### src/rtl/bypass_fifo.sv
// bypass_fifo: DEPTH-entry circular FIFO with a zero-latency combinational
// bypass. When nothing is stored, write_data is presented on read_data in
// the same cycle. A simultaneous read and write on a full FIFO is accepted.
//
// Optional build macro: BYPASS_FIFO_ERROR_FLAGS_EN adds the sticky overflow
// and underflow flags.
//
// Ports:
//   clock         rising-edge clock
//   reset         synchronous, active-high reset
//   write_enable  push write_data this cycle
//   write_data    data to push (WIDTH bits)
//   full          write not accepted this cycle
//   read_enable   pop read_data this cycle
//   read_data     head data, or write_data when bypassing
//   empty         no data available this cycle
//   level         number of stored entries; bypassed words are not counted
//   overflow      (macro only) sticky: a write was attempted while full
//   underflow     (macro only) sticky: a read was attempted while empty
module bypass_fifo #(
    parameter int unsigned WIDTH = 8,
    parameter int unsigned DEPTH = 4
) (
    input  logic                       clock,
    input  logic                       reset,
    input  logic                       write_enable,
    input  logic [WIDTH-1:0]           write_data,
    output logic                       full,
    input  logic                       read_enable,
    output logic [WIDTH-1:0]           read_data,
    output logic                       empty,
    output logic [$clog2(DEPTH+1)-1:0] level
`ifdef BYPASS_FIFO_ERROR_FLAGS_EN
    ,
    output logic                       overflow,
    output logic                       underflow
`endif
);

    localparam int unsigned PTR_W = $clog2(DEPTH);
    localparam int unsigned CNT_W = $clog2(DEPTH + 1);

    logic [WIDTH-1:0] r_mem [DEPTH];
    logic [PTR_W-1:0] r_wr_ptr;
    logic [PTR_W-1:0] r_rd_ptr;
    logic [CNT_W-1:0] r_count;

    logic             w_store_empty;
    logic             w_store_full;
    logic             w_bypass;
    logic             w_do_write;
    logic             w_do_read;
    logic [PTR_W-1:0] w_wr_ptr_next;
    logic [PTR_W-1:0] w_rd_ptr_next;

    always_comb begin
        w_store_empty = (r_count == '0);
        w_store_full  = (r_count == CNT_W'(DEPTH));

        // A write+read with nothing stored passes straight through and
        // leaves all state untouched.
        w_bypass   = w_store_empty && write_enable && read_enable;
        // On a full FIFO the same-edge read frees the slot the write takes.
        w_do_write = write_enable && !w_bypass && (!w_store_full || read_enable);
        w_do_read  = read_enable && !w_store_empty;

        // Explicit wrap so non-power-of-two depths work.
        w_wr_ptr_next = (r_wr_ptr == PTR_W'(DEPTH - 1)) ? '0 : r_wr_ptr + PTR_W'(1);
        w_rd_ptr_next = (r_rd_ptr == PTR_W'(DEPTH - 1)) ? '0 : r_rd_ptr + PTR_W'(1);

        empty     = w_store_empty && !write_enable;
        full      = w_store_full && !read_enable;
        read_data = w_store_empty ? write_data : r_mem[r_rd_ptr];
        level     = r_count;
    end

    always_ff @(posedge clock) begin
        if (reset) begin
            r_wr_ptr <= '0;
            r_rd_ptr <= '0;
            r_count  <= '0;
        end else begin
            if (w_do_write) begin
                r_wr_ptr <= w_wr_ptr_next;
            end
            if (w_do_read) begin
                r_rd_ptr <= w_rd_ptr_next;
            end
            case ({w_do_write, w_do_read})
                2'b10:   r_count <= r_count + CNT_W'(1);
                2'b01:   r_count <= r_count - CNT_W'(1);
                default: r_count <= r_count;
            endcase
        end
    end

    // Storage is not reset; only the pointers and count define validity.
    always_ff @(posedge clock) begin
        if (!reset && w_do_write) begin
            r_mem[r_wr_ptr] <= write_data;
        end
    end

`ifdef BYPASS_FIFO_ERROR_FLAGS_EN
    logic r_overflow;
    logic r_underflow;

    always_ff @(posedge clock) begin
        if (reset) begin
            r_overflow  <= 1'b0;
            r_underflow <= 1'b0;
        end else begin
            if (write_enable && w_store_full && !read_enable) begin
                r_overflow <= 1'b1;
            end
            if (read_enable && w_store_empty && !write_enable) begin
                r_underflow <= 1'b1;
            end
        end
    end

    always_comb begin
        overflow  = r_overflow;
        underflow = r_underflow;
    end
`endif

endmodule

### config.mk
export PLATFORM = ihp-sg13g2
export DESIGN_NAME = bypass_fifo
export DESIGN_NICKNAME = d
export VERILOG_FILES = /design/src/rtl/bypass_fifo.sv
export SDC_FILE = /design/constraint.sdc
export NUM_CORES = 1
export LEC_CHECK = 0
export ABC_AREA = 0
export BUFFER_PORTS_ARGS = -buffer_cell sg13g2_buf_2
export CELL_PAD_IN_SITES_DETAIL_PLACEMENT = 0
export CELL_PAD_IN_SITES_GLOBAL_PLACEMENT = 1
export CORE_MARGIN = 20
export CORE_UTILIZATION = 40
export DETAILED_ROUTE_END_ITERATION = 8
export GPL_TIMING_DRIVEN = 0
export PLACE_DENSITY = 0.75
export SYNTH_ARGS = -nofsm -noshare
export SYNTH_HDL_FRONTEND = slang
export SYNTH_SLANG_ARGS = --single-unit
### constraint.sdc
create_clock -name clock -period 1.2 [get_ports clock]
set_input_delay 0.24 -clock clock [delete_from_list [all_inputs] [get_ports clock]]
set_output_delay 0.24 -clock clock [all_outputs]
set_load 0.01 [all_outputs]
### ihp-sg13g2_excerpts/config.mk
# From ihp-sg13g2/config.mk (excerpt)
# A value set with ?= is a default, which the design's own settings replace.
export DONT_USE_CELLS += \
sg13g2_lgcp_1 \
sg13g2_sighold \
sg13g2_slgcp_1 \
sg13g2_dfrbp_2
export MIN_ROUTING_LAYER    ?= Metal2
export MAX_ROUTING_LAYER    ?= Metal5
### ihp-sg13g2_excerpts/tech.lef
# From ihp-sg13g2/lef/sg13g2_tech.lef (excerpt)
LAYER Metal1
  TYPE ROUTING ;
  DIRECTION HORIZONTAL ;
  PITCH 0.42 ;
  WIDTH 0.16 ;
END Metal1
LAYER Metal2
  TYPE ROUTING ;
  DIRECTION VERTICAL ;
  PITCH 0.48 ;
  WIDTH 0.20 ;
END Metal2
LAYER Metal3
  TYPE ROUTING ;
  DIRECTION HORIZONTAL ;
  PITCH 0.42 ;
  WIDTH 0.20 ;
END Metal3
LAYER Metal4
  TYPE ROUTING ;
  DIRECTION VERTICAL ;
  PITCH 0.48 ;
  WIDTH 0.20 ;
END Metal4
LAYER Metal5
  TYPE ROUTING ;
  DIRECTION HORIZONTAL ;
  PITCH 0.42 ;
  WIDTH 0.20 ;
END Metal5
# From ihp-sg13g2/lef/sg13g2_stdcell.lef (excerpt)
SITE CoreSite
  CLASS CORE ;
  SIZE 0.48 BY 3.78 ;
END CoreSite
### ihp-sg13g2_excerpts/setRC.tcl
# From ihp-sg13g2/setRC.tcl (excerpt)
# kohm/um and pF/um, for estimates until the routed wires are extracted.
set_layer_rc -layer Metal2 -resistance 2.53519E-03 -capacitance 1.69121E-04
set_layer_rc -layer Metal3 -resistance 1.54329E-03 -capacitance 1.82832E-04
set_layer_rc -layer Metal4 -resistance 6.31424E-04 -capacitance 1.66454E-04
set_layer_rc -layer Metal5 -resistance 6.84051E-04 -capacitance 8.57431E-05
set_wire_rc -signal -resistance 2.07259E-03 -capacitance 1.73072E-04
set_wire_rc -clock -resistance 2.48603E-03 -capacitance 1.44812E-04
### ihp-sg13g2_excerpts/cells.lib
/* Excerpt of the cell library that the flow read, with its values unchanged. It holds, for a
   selection of cell families, the type with the most instances after synthesis of the first run. It
   also covers part of the worst setup path after synthesis of the first run. Delay tables are given
   for some arcs of that path. Of an arc's conditions, only those that set its delay on the path are
   kept. The other tables are samples, cut to their first index points. Other cells, attributes and
   tables are omitted. */
/* ihp-sg13g2/lib/sg13g2_stdcell_typ_1p20V_25C.lib */
library (sg13g2_stdcell_typ_1p20V_25C) {
  delay_model : table_lookup;
  capacitive_load_unit (1,pf);
  leakage_power_unit : "1pW";
  time_unit : "1ns";
  voltage_unit : "1V";
  nom_temperature : 25;
  nom_voltage : 1.2;
  operating_conditions (sg13g2_stdcell_typ_1p20V_25C) {
    process : 1;
    temperature : 25;
    voltage : 1.2;
  }
  lu_table_template (TIMING_DELAY_7x7ds1) {
    variable_1 : input_net_transition;
    variable_2 : total_output_net_capacitance;
  }
  power_lut_template (passive_POWER_7x1ds1) {
    variable_1 : input_transition_time;
  }
  cell (sg13g2_buf_4) {
    area : 14.5152;
    pin (X) {
      direction : "output";
      function : "A";
      timing () {
        related_pin : "A";
        timing_sense : positive_unate;
        timing_type : combinational;
        cell_fall (TIMING_DELAY_7x7ds1) {
          index_1 ("0.0186, 0.0966, 0.174, 0.3294, 0.6408, 1.263, 2.5074");
          index_2 ("0.001, 0.0936, 0.156, 0.2592, 0.432, 0.72, 1.2");
          values ( \
            "0.0624446, 0.126646, 0.162059, 0.219971, 0.3164, 0.47678, 0.744084", \
            "0.0998451, 0.165055, 0.200625, 0.258456, 0.354944, 0.515315, 0.782426", \
            "0.124525, 0.191821, 0.227359, 0.285247, 0.381483, 0.541902, 0.809068", \
            "0.159644, 0.231784, 0.267445, 0.325087, 0.421314, 0.581694, 0.848629", \
            "0.206049, 0.287523, 0.324136, 0.381138, 0.476863, 0.636349, 0.903047", \
            "0.260422, 0.356317, 0.393672, 0.451581, 0.546171, 0.704788, 0.970741", \
            "0.316414, 0.433542, 0.476436, 0.536923, 0.632485, 0.792146, 1.05667" \
          );
        }
      }
    }
    pin (A) {
      direction : "input";
      capacitance : 0.00370215;
    }
  }
  cell (sg13g2_dfrbpq_1) {
    area : 48.9888;
    cell_leakage_power : 510.516;
    pin (Q) {
      direction : "output";
      function : "IQ";
      timing () {
        related_pin : "CLK";
        timing_sense : non_unate;
        timing_type : rising_edge;
        cell_rise (TIMING_DELAY_7x7ds1) {
          index_1 ("0.0186, 0.0966, 0.174, 0.3294, 0.6408, 1.263, 2.5074");
          index_2 ("0.001, 0.0234, 0.039, 0.0648, 0.108, 0.18, 0.3");
          values ( \
            "0.156312, 0.221556, 0.264872, 0.336742, 0.456284, 0.655461, 0.98727", \
            "0.193883, 0.259702, 0.303134, 0.374646, 0.494267, 0.693571, 1.02603", \
            "0.219552, 0.28525, 0.328671, 0.400172, 0.519756, 0.718981, 1.05283", \
            "0.258003, 0.323679, 0.367198, 0.438686, 0.558207, 0.75734, 1.0894", \
            "0.313349, 0.378983, 0.422406, 0.494019, 0.613563, 0.812697, 1.14462", \
            "0.389671, 0.455303, 0.498808, 0.570266, 0.689911, 0.889149, 1.22102", \
            "0.492522, 0.55849, 0.601935, 0.673454, 0.793027, 0.992345, 1.32417" \
          );
        }
      }
    }
    pin (CLK) {
      direction : "input";
      capacitance : 0.00276968;
      internal_power () {
        rise_power (passive_POWER_7x1ds1) {
          index_1 ("0.0186, 0.0966");
          values ( \
            "0.0110468, 0.0106605" \
          );
        }
      }
    }
    pin (D) {
      direction : "input";
      capacitance : 0.00141962;
    }
    pin (RESET_B) {
      direction : "input";
      capacitance : 0.00508666;
    }
    ff (IQ,IQN) {
      clear : "RESET_B'";
      clocked_on : "CLK";
      next_state : "D";
    }
  }
  cell (sg13g2_mux2_1) {
    area : 18.144;
    cell_leakage_power : 246.339;
    pin (X) {
      direction : "output";
      function : "(!S*A0)+(S*A1)";
      timing () {
        related_pin : "S";
        timing_sense : negative_unate;
        timing_type : combinational;
        when : "(A0 * !A1)";
        cell_fall (TIMING_DELAY_7x7ds1) {
          index_1 ("0.0186, 0.0966, 0.174, 0.3294, 0.6408, 1.263, 2.5074");
          index_2 ("0.001, 0.0234, 0.039, 0.0648, 0.108, 0.18, 0.3");
          values ( \
            "0.138607, 0.204684, 0.240811, 0.299048, 0.395457, 0.555442, 0.821987", \
            "0.171992, 0.237997, 0.274246, 0.332492, 0.428918, 0.58914, 0.855724", \
            "0.193266, 0.259153, 0.295551, 0.353757, 0.450214, 0.610351, 0.876965", \
            "0.223782, 0.289763, 0.326061, 0.384371, 0.480781, 0.640974, 0.90745", \
            "0.268417, 0.334422, 0.370815, 0.429111, 0.525507, 0.685743, 0.952196", \
            "0.330238, 0.396961, 0.433315, 0.491585, 0.588106, 0.748273, 1.01484", \
            "0.412935, 0.481315, 0.517845, 0.576458, 0.672935, 0.833431, 1.0999" \
          );
        }
      }
    }
    pin (A0) {
      direction : "input";
      capacitance : 0.00278055;
    }
    pin (A1) {
      direction : "input";
      capacitance : 0.00288461;
    }
    pin (S) {
      direction : "input";
      capacitance : 0.00505031;
    }
  }
  cell (sg13g2_o21ai_1) {
    area : 9.072;
    cell_leakage_power : 126.64;
    pin (Y) {
      direction : "output";
      function : "!((A1+A2)*B1)";
    }
    pin (A1) {
      direction : "input";
      capacitance : 0.00337155;
    }
    pin (A2) {
      direction : "input";
      capacitance : 0.0033406;
    }
    pin (B1) {
      direction : "input";
      capacitance : 0.00320963;
    }
  }
}
# Use of the excerpt's cells after synthesis of the first run
# cell_type count area_um2
set synth_cells_by_type {}
lappend synth_cells_by_type {dfrbpq_1 41 2008.5}
lappend synth_cells_by_type {mux2_1 40 725.8}
lappend synth_cells_by_type {o21ai_1 6 54.4}
lappend synth_cells_by_type {buf_4 1 14.5}
lappend synth_cells_by_type {{types not in the excerpt (23)} 55 807.4}
lappend synth_cells_by_type {total 143 3610.7}

# Slew, load and delay along the worst setup path after synthesis of the first run
# No wires, ideal clock.
dict set report synth_path_start {
  kind {flip-flop to flip-flop}
  launch_clock_arrival_ns 0.0000
}
# cell_type arc edge_in_out input_slew_ns load_pF cell_delay_ns
set synth_path_arcs {}
lappend synth_path_arcs {dfrbpq_1 {CLK to Q} {rise to rise} 0.0000 0.0370 0.2501}
lappend synth_path_arcs {xnor2_1 {A to Y} {rise to rise} 0.1574 0.0035 0.1284}
lappend synth_path_arcs {o21ai_1 {A2 to Y} {rise to fall} 0.0731 0.0036 0.0672}
lappend synth_path_arcs {buf_4 {A to X} {fall to fall} 0.0433 0.0263 0.0919}
lappend synth_path_arcs {nor4_2 {D to Y} {fall to rise} 0.0355 0.0408 0.3089}
lappend synth_path_arcs {mux2_1 {S to X} {rise to fall} 0.3945 0.0014 0.2344}
dict set report synth_path_end {
  arrival_time_ns 1.0809
  required_time_ns 1.0779
  path_slack_ns -0.0030
}

==> metrics.md, run 1 <==
| Metric | Value |
|---|---|
| Most common cell in the netlist | dfrbpq_1 |
| Worst slew margin | 92.7% |
| CP Data Required Time | 960 ps |
| Final Slew Violations | 0 |
| Switching power total | 0.588 mW |
| GRT Total Usage | 5.10% |
| Input/output buffers | 23 |
| Critical Path Source Type | register |
| Antenna violations before repair | 0 |
| Drt via density | 5.61 |
| Fmax achieved | 800 MHz |
| Area of the multi-input gates | 1490 µm² |
| Worst-path fanout max | 8 |
| Hold Vio Cnt, Final | 0 |
| Worst slack at placement | -367 ps |
| Share of layout cells above drive strength 1 | 21.5% |
| H-Tree Depth | 3 |
| Vias | 1,385 |
| Post-route setup slack | -49.9 ps |
| Diodes inserted | 0 |
| Logic pwr share | 14.7% |
| Max rail drop VDD | 0.00563 V |
| Root Driver | buf_4 |
| Yosys warnings | 1 |
| Number of placed I/O pins | 25 |
| CTS tree | built |
| Ys flop type | dfrbpq_1 |
| Register area share after synthesis | 55.6% |
| Cell leakage power | 277 nW |
| Min Tclk post-route | 1250 ps |
| Synthesized area per cell | 25.2 µm² |
| TritonRoute pass-1 iters | 4 |
| Post-Syn Instances | 143 |
| Max-fanout violation count | 0 |
| Detail Route Antenna Nets | 0 |
| Num rows | 24 |
| HP Class | input port to register |
| Initial DRC Count | 69 |
| Setup CP Type | register to output port |
| P&R area growth vs syn | 27.4% |
| Core area | 8580 µm² |
| GP Congestion | 0.497 |
| Internal power | 2.85 mW |
| DRC Markers | 0 |
| Max cap viols | 0 |
| RSZ-0062 raised after global routing | yes |
| Synth area leader | dfrbpq_1 |
| Die height | 135 µm |
| Clock Path Buffers | 2 |
| P per Cell Area | 747 nW/µm² |
| Seq. cell area | 2020 µm² |
| CTS Buf Count | 9 |
| Number of global-route vias before repair | 1,453 |
| Sequential share of power | 67.6% |
| Cell Area, Synth | 3610 µm² |
| Sw Share | 17.1% |
| Final #Nets | 254 |
| # Taps | 0 |
| Worst skew pair latency | 230 ps |
| Total wire length | 6.42 mm |
| Status | finished with violations |
| First-pass GRT wire length | 9.71 mm |
| CP endpoint kind | output port |
| Total die area | 18,200 µm² |
| Number of distinct library cells after synthesis | 27 |
| Skew final | 2.87 ps |
| Die X | 135 µm |
| Min Hold Slack | 121 ps |
| Clock power share | 17.7% |
| Critical Path AT | 1010 ps |
| Hpwl dp | 4.47 mm |
| Clock-pin transition on the worst setup and hold timing paths | 40 ps |
| Gr ovfl total | 0 |
| FF+latch count, synth | 41 |
| Dominant cells by area after synthesis | dfrbpq_1 56%, mux2_1 20%, mux4_1 8.4%, xnor2_1 1.6%, o21ai_1 1.5% |
| Period utilization | 104% |
| Violations in the final reports | setup timing |
| Clk sinks | 41 |
| Filler Cell Count | 456 |
| Post-synth top cells | 41 x dfrbpq_1, 40 x mux2_1, 8 x mux4_1 |
| # setup viols final | 9 |
| Largest net degree at the start of global routing | 9 |
| Worst slew pin tran | 182 ps |
| Top cell type's share of synthesized area | 55.6% |
| Starting Density | 42.1% |
| Drt wl/cell | 26.0 µm |
-- cells in the final DEF, fill, tap and decap left out, types with 2 or more instances in the layout --
| cell type | netlist | final |
|---|---|---|
| nor3_2 | 1 | 3 |
| a21oi_1 | 4 | 4 |
| dfrbpq_2 | 0 | 5 |
| dfrbpq_1 | 41 | 36 |
| nand2_1 | 2 | 2 |
| nor2b_1 | 5 | 5 |
| buf_4 | 1 | 10 |
| mux4_1 | 8 | 8 |
| buf_1 | 3 | 20 |
| xnor2_1 | 4 | 4 |
| buf_2 | 2 | 26 |
| mux2_1 | 40 | 40 |
| inv_1 | 4 | 11 |
| xor2_1 | 2 | 2 |
| tiehi | 1 | 41 |
| buf_8 | 0 | 7 |
| nor2_1 | 5 | 5 |
| nand3b_1 | 2 | 2 |
| o21ai_1 | 6 | 6 |
-- final cells by class --
cell class	instances	share of cell area [%]
repair buffers	50	10.7
tie cells	41	6.47
multi-input cells	90	32.3
clock buffers	9	2.84
inverters	4	0.473
plain buffers	5	2.52
flip-flops and latches	41	43.9
clock inverters	7	0.828
-- final timing paths --
check	from	to	slack, ps	cells after the start
min reg2reg	r_mem[2][5]$_DFFE_PP_	r_mem[2][5]$_DFFE_PP_	320	1
min	reset	r_rd_ptr[0]$_SDFFE_PP0P_	120	2
max reg2reg	level[2]$_SDFFE_PP0P_	r_rd_ptr[1]$_SDFFE_PP0P_	40	11
max	level[2]$_SDFFE_PP0P_	read_data[4]	-50	5
-- critical path, cell delays in order (launching register included) --
cell and delay [ps]:
dfrbpq_2 220, nor3_2 110, buf_2 110, buf_8 90
mux2_1 160, buf_2 90
-- power by group through the flow --
stage / sequential [mW] / clock, mW / combinational (mW)
after floorplan: 2.31 / 0 / 0.353
after global placement: 2.33 / 0 / 0.442
after detailed placement: 2.34 / 0 / 0.463
after CTS: 2.32 / 0.635 / 0.513
after global routing: 2.34 / 0.682 / 0.551
final: 2.32 / 0.607 / 0.505
-- routing by layer --
metal / vias up / GRT usage [%] / wire length, µm
Metal5: - / 0 / 0
Metal4: 0 / 0 / 164
Metal3: 37 / 7.20 / 2640
Metal2: 624 / 14.1 / 3620
Metal1: 724 / - / -
-- flip-flops by register name, indices dropped and copies added (netlist names), named ones only --
name and count:
r_mem 32, r_wr_ptr 2, r_rd_ptr 2, level 3
-- what timing repair did --
item / in CTS / in global routing
pin swaps: 3 / 3
hold buffers: 0 / 0
resized for setup: 14 / 1
endpoints found under the setup margin: 43 / 36
setup buffers: 18 / 9
cloned: 0 / 0
-- stage by stage --
| step | area (µm²) | total power [mW] | utilization (%) | std cells | TNS, ps |
|---|---|---|---|---|---|
| CTS | 4570 | 3.47 | 53.3 | 241 | -1110 |
| finish | 4600 | 3.44 | 53.6 | 247 | -356 |
| global route | 4600 | 3.57 | 53.6 | 247 | -1270 |
| detailed placement | 4140 | 2.81 | 48.2 | 209 | -7660 |
| floorplan | 3910 | 2.66 | - | 183 | 0 |
| global placement | 4120 | 2.77 | 48.0 | 206 | -5910 |
-- cell families (layout without fill, tap and decap cells) --
group | Yosys count | after routing | synth area share (%)
compound gates | 10 | 10 | 2.51
xor+xnor | 6 | 6 | 2.41
buf+inv | 11 | 75 | 3.37
flops | 41 | 41 | 55.6
mux | 48 | 48 | 28.5
other cells | 1 | 41 | 0.201
simple gates | 26 | 26 | 7.34
No activity file was read; power rests on OpenSTA's default activity.
==> run 2: changes to the inputs <==
Settings changed: SETUP_SLACK_MARGIN set to 0.15.
==> metrics.md, run 2 (same netlist as run 1, synthesis figures left out) <==
| Metric | Value |
|---|---|
| GP Congestion | 0.471 (-5.3%) |
| Diodes inserted | 0 (unchanged) |
| Antenna violations before repair | 0 (unchanged) |
| Drt wl/cell | 26.6 µm (+2.3%) |
| Final Slew Violations | 0 (unchanged) |
| Clk sinks | 41 (unchanged) |
| CTS tree | built |
| Largest net degree at the start of global routing | 9 (unchanged) |
| H-Tree Depth | 3 (unchanged) |
| Post-route setup slack | -92.4 ps (-42.4 ps) |
| Max reg flops | 32 (unchanged) |
| Final #Nets | 250 (-1.6%) |
| Clock-pin transition on the worst setup and hold timing paths | 50 ps (about the same) |
| Die X | 135 µm (unchanged) |
| Share of layout cells above drive strength 1 | 22.2% (+0.76 points) |
| Skew final | 6.25 ps (+3.39 ps) |
| Worst slew pin tran | 171 ps (-11.0 ps) |
| Fmax achieved | 774 MHz (-3.3%) |
| Worst slack at placement | -337 ps (+29.9 ps) |
| Max cap viols | 0 (unchanged) |
| Number of placed I/O pins | 25 (unchanged) |
| Period utilization | 108% (+3.5 points) |
| Worst-path fanout max | 8 (unchanged) |
| RSZ-0062 raised after global routing | yes |
| Commonest non-fill, non-tap cell in the layout | tiehi |
| Number of global-route vias before repair | 1,458 (+0.34%) |
| Final instance count without filler cells | 243 (-1.6%) |
| Starting Density | 42.1% (unchanged) |
| Status | finished with violations |
| Crit-path max cell delay | 200 ps (-20 ps) |
| HP Class | input port to register |
| Max-fanout violation count | 0 (unchanged) |
| Crit path depth | 6 (+1) |
| TritonRoute pass-1 iters | 4 (unchanged) |
| # setup viols final | 25 (+16) |
| Total die area | 18,200 µm² (unchanged) |
| Design area | 4590 µm² (-0.28%) |
| Worst skew pair latency | 240 ps (about the same) |
| First-pass GRT wire length | 9.89 mm (+1.9%) |
| R2R depth | 9 (-2) |
| Critical Path Source Type | register |
| Slowest CP cell | dfrbpq_2 |
| Num rows | 24 (unchanged) |
| Final Util | 53.5% (-0.15 points) |
| DP Cell Count | 209 (unchanged) |
| Initial DRC Count | 124 (+80%) |
| P&R area growth vs syn | 27.0% |
| CP endpoint kind | output port |
| Hold Vio Cnt, Final | 0 (unchanged) |
| Max rail drop VDD | 0.00335 V (-41%) |
| Hold Path Depth | 2 (unchanged) |
| GRT Total Usage | 5.19% (+0.096 points) |
| Drt via density | 5.44 (-3.0%) |
| CTS Buf Count | 9 (unchanged) |
| Commonest cells after routing, fill and taps aside | 41 x tiehi, 40 x mux2_1, 38 x dfrbpq_1 |
| Input/output buffers | 23 (unchanged) |
| Root Driver | buf_4 |
| Critical Path AT | 1050 ps (+40 ps) |
| Cell Chain, Critical Path | buf_8, nor3_2, buf_2, buf_8, mux2_1, buf_2 |
| Clock Path Buffers | 2 (unchanged) |
| Core area | 8580 µm² (unchanged) |
| Seq. cell area | 2010 µm² (-0.18%) |
| P per Cell Area | 755 nW/µm² (+1.1%) |
| Vias | 1,322 (-4.5%) |
| Cell leakage power | 278 nW (+0.18%) |
| DRC Markers | 0 (unchanged) |
| Detail Route Antenna Nets | 0 (unchanged) |
| Cell Area, Placed | 4140 µm² (about the same) |
| Hpwl dp | 4.40 mm (-1.6%) |
| Setup CP Type | register to output port |
| CP Data Required Time | 960 ps (about the same) |
| Reg with most FFs | r_mem |
| Area of the multi-input gates | 1490 µm² (unchanged) |
| CP delay by family, top | buffers and inverters |
| Crit path buffers/inverters | 4 (+1) |
| Filler Cell Count | 462 (+1.3%) |
| Gr ovfl total | 0 (unchanged) |
| # Taps | 0 (unchanged) |
| CTS Hold Buffers Added | 0 (unchanged) |
| Min Tclk post-route | 1290 ps (+42.4 ps) |
| Total wire length | 6.46 mm (+0.69%) |
| Worst slew margin | 93.2% (+0.44 points) |
| Violations in the final reports | setup timing |
| Die height | 135 µm (unchanged) |
-- run 2: cell count changes in the layout (fill, tap and decap cells not counted) --
cell,before,now
dfrbpq_2,5,3
buf_1,20,13
buf_8,7,8
dfrbpq_1,36,38
buf_2,26,28
-- run 2: path summary, 6_finish.rpt --
kind	start	end	slack (ps)
worst min register to register	r_mem[0][6]$_DFFE_PP_	r_mem[0][6]$_DFFE_PP_	320
worst max-delay path	level[0]$_SDFFE_PP0P_	read_data[0]	-90
worst max register to register	level[0]$_SDFFE_PP0P_	r_mem[0][0]$_DFFE_PP_	-50
worst min-delay path	reset	register	110
-- run 2: per-stage QoR --
stage | total power [mW] | hold slack [ps] | TNS, ps
after floorplan | 2.66 | 294 | 0
after global placement | 2.77 | 303 | -5960
after detailed placement | 2.81 | 304 | -7440
after CTS | 3.48 | 104 | -1730
after global routing | 3.59 | 91.6 | -3780
final | 3.46 | 111 | -1220
-- run 2: what timing repair did --
action / 4_1_cts / 5_1_grt
endpoints found under the setup margin: 42 / 44
setup buffers: 12 / 6
resized for setup: 15 / 4
pin swaps: 6 / 6
-- run 2: where the power goes --
part           switching, mW  internal [mW]  total, mW
logic                  0.176          0.332      0.508
clock network          0.343          0.293      0.636
registers              0.100           2.22       2.32
total                  0.619           2.85       3.46
-- run 2: routing by layer --
layer | wire [µm] | part of all wire (%) | track usage (%)
Metal2 | 3730 | 58 | 13.9
Metal3 | 2590 | 40 | 7.63
Metal4 | 141 | 2.2 | 0
Metal5 | 0 | 0 | 0
-- run 2: cell type report --
type | instances | area share (%)
timing repair buffer | 44 | 9.77
inverter | 4 | 0.475
sequential | 41 | 43.9
buffer | 7 | 3.24
clock buffer | 9 | 2.85
tie | 41 | 6.49
multi-input combinational | 90 | 32.4
clock inverter | 7 | 0.831
-- run 2: worst reg2reg max path, delay by kind of cell, from the launching register on --
family                 cells  stage delay [ps]
buffers and inverters      5              450
flip-flops                 1              200
AO/OA/AOI/OAI              1              120
AND/OR/NAND/NOR            2              200
multiplexers               1              170
==> run 3: changes to the inputs <==
Settings changed: CORE_UTILIZATION 40 to 44, PLACE_DENSITY 0.75 to 0.81.
==> metrics.md, run 3 (same netlist as run 1, synthesis figures left out) <==
| Metric | Value |
|---|---|
| Worst skew pair latency | 230 ps (about the same) |
| Cell leakage power | 235 nW (-15%) |
| Min Tclk post-route | 1270 ps (-18.5 ps) |
| Status | finished with violations |
| Final #Nets | 247 (-1.2%) |
| Input/output buffers | 23 (unchanged) |
| Clock Path Buffers | 2 (unchanged) |
| Filler Cell Count | 390 (-16%) |
| WL Metal4 | 99 µm (-30%) |
| Root Driver | buf_4 |
| P&R area growth vs syn | 27.8% |
| Metal3 Routed Length | 2.53 mm (-2.6%) |
| GRT Total Usage | 5.18% (-0.013 points) |
| Antenna violations before repair | 0 (unchanged) |
| Max rail drop VDD | 0.00545 V (+63%) |
| Max reg flops | 32 (unchanged) |
| Drt wl/cell | 25.8 µm (-2.9%) |
| Sw Share | 17.2% (-0.67 points) |
| TritonRoute pass-1 iters | 4 (unchanged) |
| Core area | 7850 µm² (-8.5%) |
| Hold Vio Cnt, Final | 0 (unchanged) |
| Critical Path AT | 1030 ps (-20 ps) |
| DRC Markers | 0 (unchanged) |
| Commonest cells after routing, fill and taps aside | 41 x tiehi, 40 x mux2_1, 38 x dfrbpq_1 |
| Slowest CP cell | dfrbpq_2 |
| Worst slew margin | 93.0% (-0.17 points) |
| Clk sinks | 41 (unchanged) |
| P per Cell Area | 747 nW/µm² (-1.1%) |
| Hpwl dp | 4.24 mm (-3.8%) |
| Final Slew Violations | 0 (unchanged) |
| CTS tree | built |
| Commonest non-fill, non-tap cell in the layout | tiehi |
| Setup CP Type | register to output port |
| Number of placed I/O pins | 25 (unchanged) |
| RSZ-0062 raised after global routing | yes |
| Initial DRC Count | 42 (-66%) |
| Diodes inserted | 0 (unchanged) |
| Sum of negative setup slack | -1770 ps (-553 ps) |
| Sequential share of power | 67.2% (+0.2 points) |
| Detail Route Antenna Nets | 0 (unchanged) |
| Fmax achieved | 785 MHz (+1.5%) |
| Worst slack at placement | -348 ps (-10.4 ps) |
| Die height | 131 µm (-3.3%) |
| Most frequent CP cell | buf_2 |
| First-pass GRT wire length | 9.58 mm (-3.1%) |
| Gr ovfl total | 0 (unchanged) |
| Clock-pin transition on the worst setup and hold timing paths | 50 ps (about the same) |
| Reg with most FFs | r_mem |
| GP Congestion | 0.494 (+5.0%) |
| H-Tree Depth | 3 (unchanged) |
| Clock power share | 17.9% (-0.5 points) |
| WL Metal2 | 3.58 mm (-4.1%) |
| Largest net degree at the start of global routing | 9 (unchanged) |
| Total die area | 17,100 µm² (-6.4%) |
| Worst-path fanout max | 8 (unchanged) |
| Max cap viols | 0 (unchanged) |
| # Taps | 0 (unchanged) |
| CP Data Required Time | 960 ps (about the same) |
| Number of global-route vias before repair | 1,428 (-2.1%) |
| Internal power | 2.86 mW (+0.35%) |
| Cell Area, Placed | 4140 µm² (unchanged) |
| Share of layout cells above drive strength 1 | 23.8% (+1.5 points) |
| Violations in the final reports | setup timing |
| Max-fanout violation count | 0 (unchanged) |
| Design area | 4620 µm² (+0.63%) |
| Starting Density | 46.0% (+3.9 points) |
| Total power | 3.45 mW (-0.46%) |
| HP Class | input port to register |
| Total wire length | 6.20 mm (-4.1%) |
| Post-route setup slack | -73.8 ps (+18.5 ps) |
| Period utilization | 106% (-1.5 points) |
| Worst slew pin tran | 175 ps (+4.24 ps) |
| Switching power total | 0.593 mW (-4.2%) |
| Drt via density | 5.47 (+0.48%) |
| Crit-path max cell delay | 230 ps (+30 ps) |
| Cell Chain, Critical Path | nor3_2, buf_2, buf_1, buf_2, nor2b_2, buf_2 |
| Die X | 131 µm (-3.3%) |
| Skew final | 6.32 ps (+0.0622 ps) |
| # setup viols final | 42 (+68%) |
| CTS Buf Count | 9 (unchanged) |
| Num rows | 23 (-4.2%) |
| CP endpoint kind | output port |
| Critical Path Source Type | register |
| Logic pwr share | 14.9% (+0.2 points) |
| Vias | 1,312 (-0.76%) |
[run 3: cell types whose count changed in the layout (fill, tap and decap cells not counted), sizes merged]
cell	before	now
buf	60	57
[run 3: layout make-up]
type | instances | area, µm² | share of cell area (%)
repair buffers | 41 | 474 | 10.3
multi-input cells | 90 | 1490 | 32.3
tie cells | 41 | 298 | 6.45
plain buffers | 7 | 149 | 3.22
clock buffers | 9 | 131 | 2.83
flip-flops and latches | 41 | 2010 | 43.6
inverters | 4 | 21.8 | 0.472
clock inverters | 7 | 38.1 | 0.825
[run 3: per-stage QoR]
stage / hold WS (ps) / cells / util (%)
6_report: 122 / 240 / 58.8
2_1_floorplan: 294 / 183 / -
3_3_place_gp: 303 / 206 / 52.5
4_1_cts: 113 / 235 / 57.5
3_5_place_dp: 311 / 209 / 52.8
5_1_grt: 100 / 240 / 58.8
[run 3: worst max-delay path, delay by kind of cell, from the launching register on]
kind                   cells  cell delay [ps]
buffers and inverters      4              350
DFF                        1              230
and+or+nand+nor            2              230
[run 3: timing repair]
| action | 4_1_cts | 5_1_grt |
|---|---|---|
| hold buffers | 0 | 0 |
| pin swaps | 5 | 5 |
| resized for setup | 17 | 10 |
| setup buffers | 10 | 5 |
| setup endpoints to repair | 42 | 44 |
[run 3: routing by layer]
layer	share of wire, %	vias up	track usage, %
Metal4	1.6	0	0
Metal5	0	-	0
Metal3	41	14	7.54
Metal1	-	709	-
Metal2	58	589	14.0
[run 3: path summary, 6_finish.rpt]
kind / start / endpoint / slack (ps) / cells after the start
hold / removal: reset / r_rd_ptr[0]$_SDFFE_PP0P_ / 120 / 2
setup / recovery: level[1]$_SDFFE_PP0P_ / empty / -70 / 6
setup reg to reg: level[0]$_SDFFE_PP0P_ / r_mem[2][0]$_DFFE_PP_ / -50 / 9
hold reg to reg: r_mem[1][3]$_DFFE_PP_ / r_mem[1][3]$_DFFE_PP_ / 320 / 1
[run 3: power by group through the flow]
stage | sequential, mW | clock, mW | combinational [mW]
2_1_floorplan | 2.31 | 0 | 0.353
3_3_place_gp | 2.33 | 0 | 0.440
3_5_place_dp | 2.34 | 0 | 0.458
4_1_cts | 2.32 | 0.641 | 0.495
5_1_grt | 2.34 | 0.695 | 0.556
6_report | 2.32 | 0.619 | 0.513
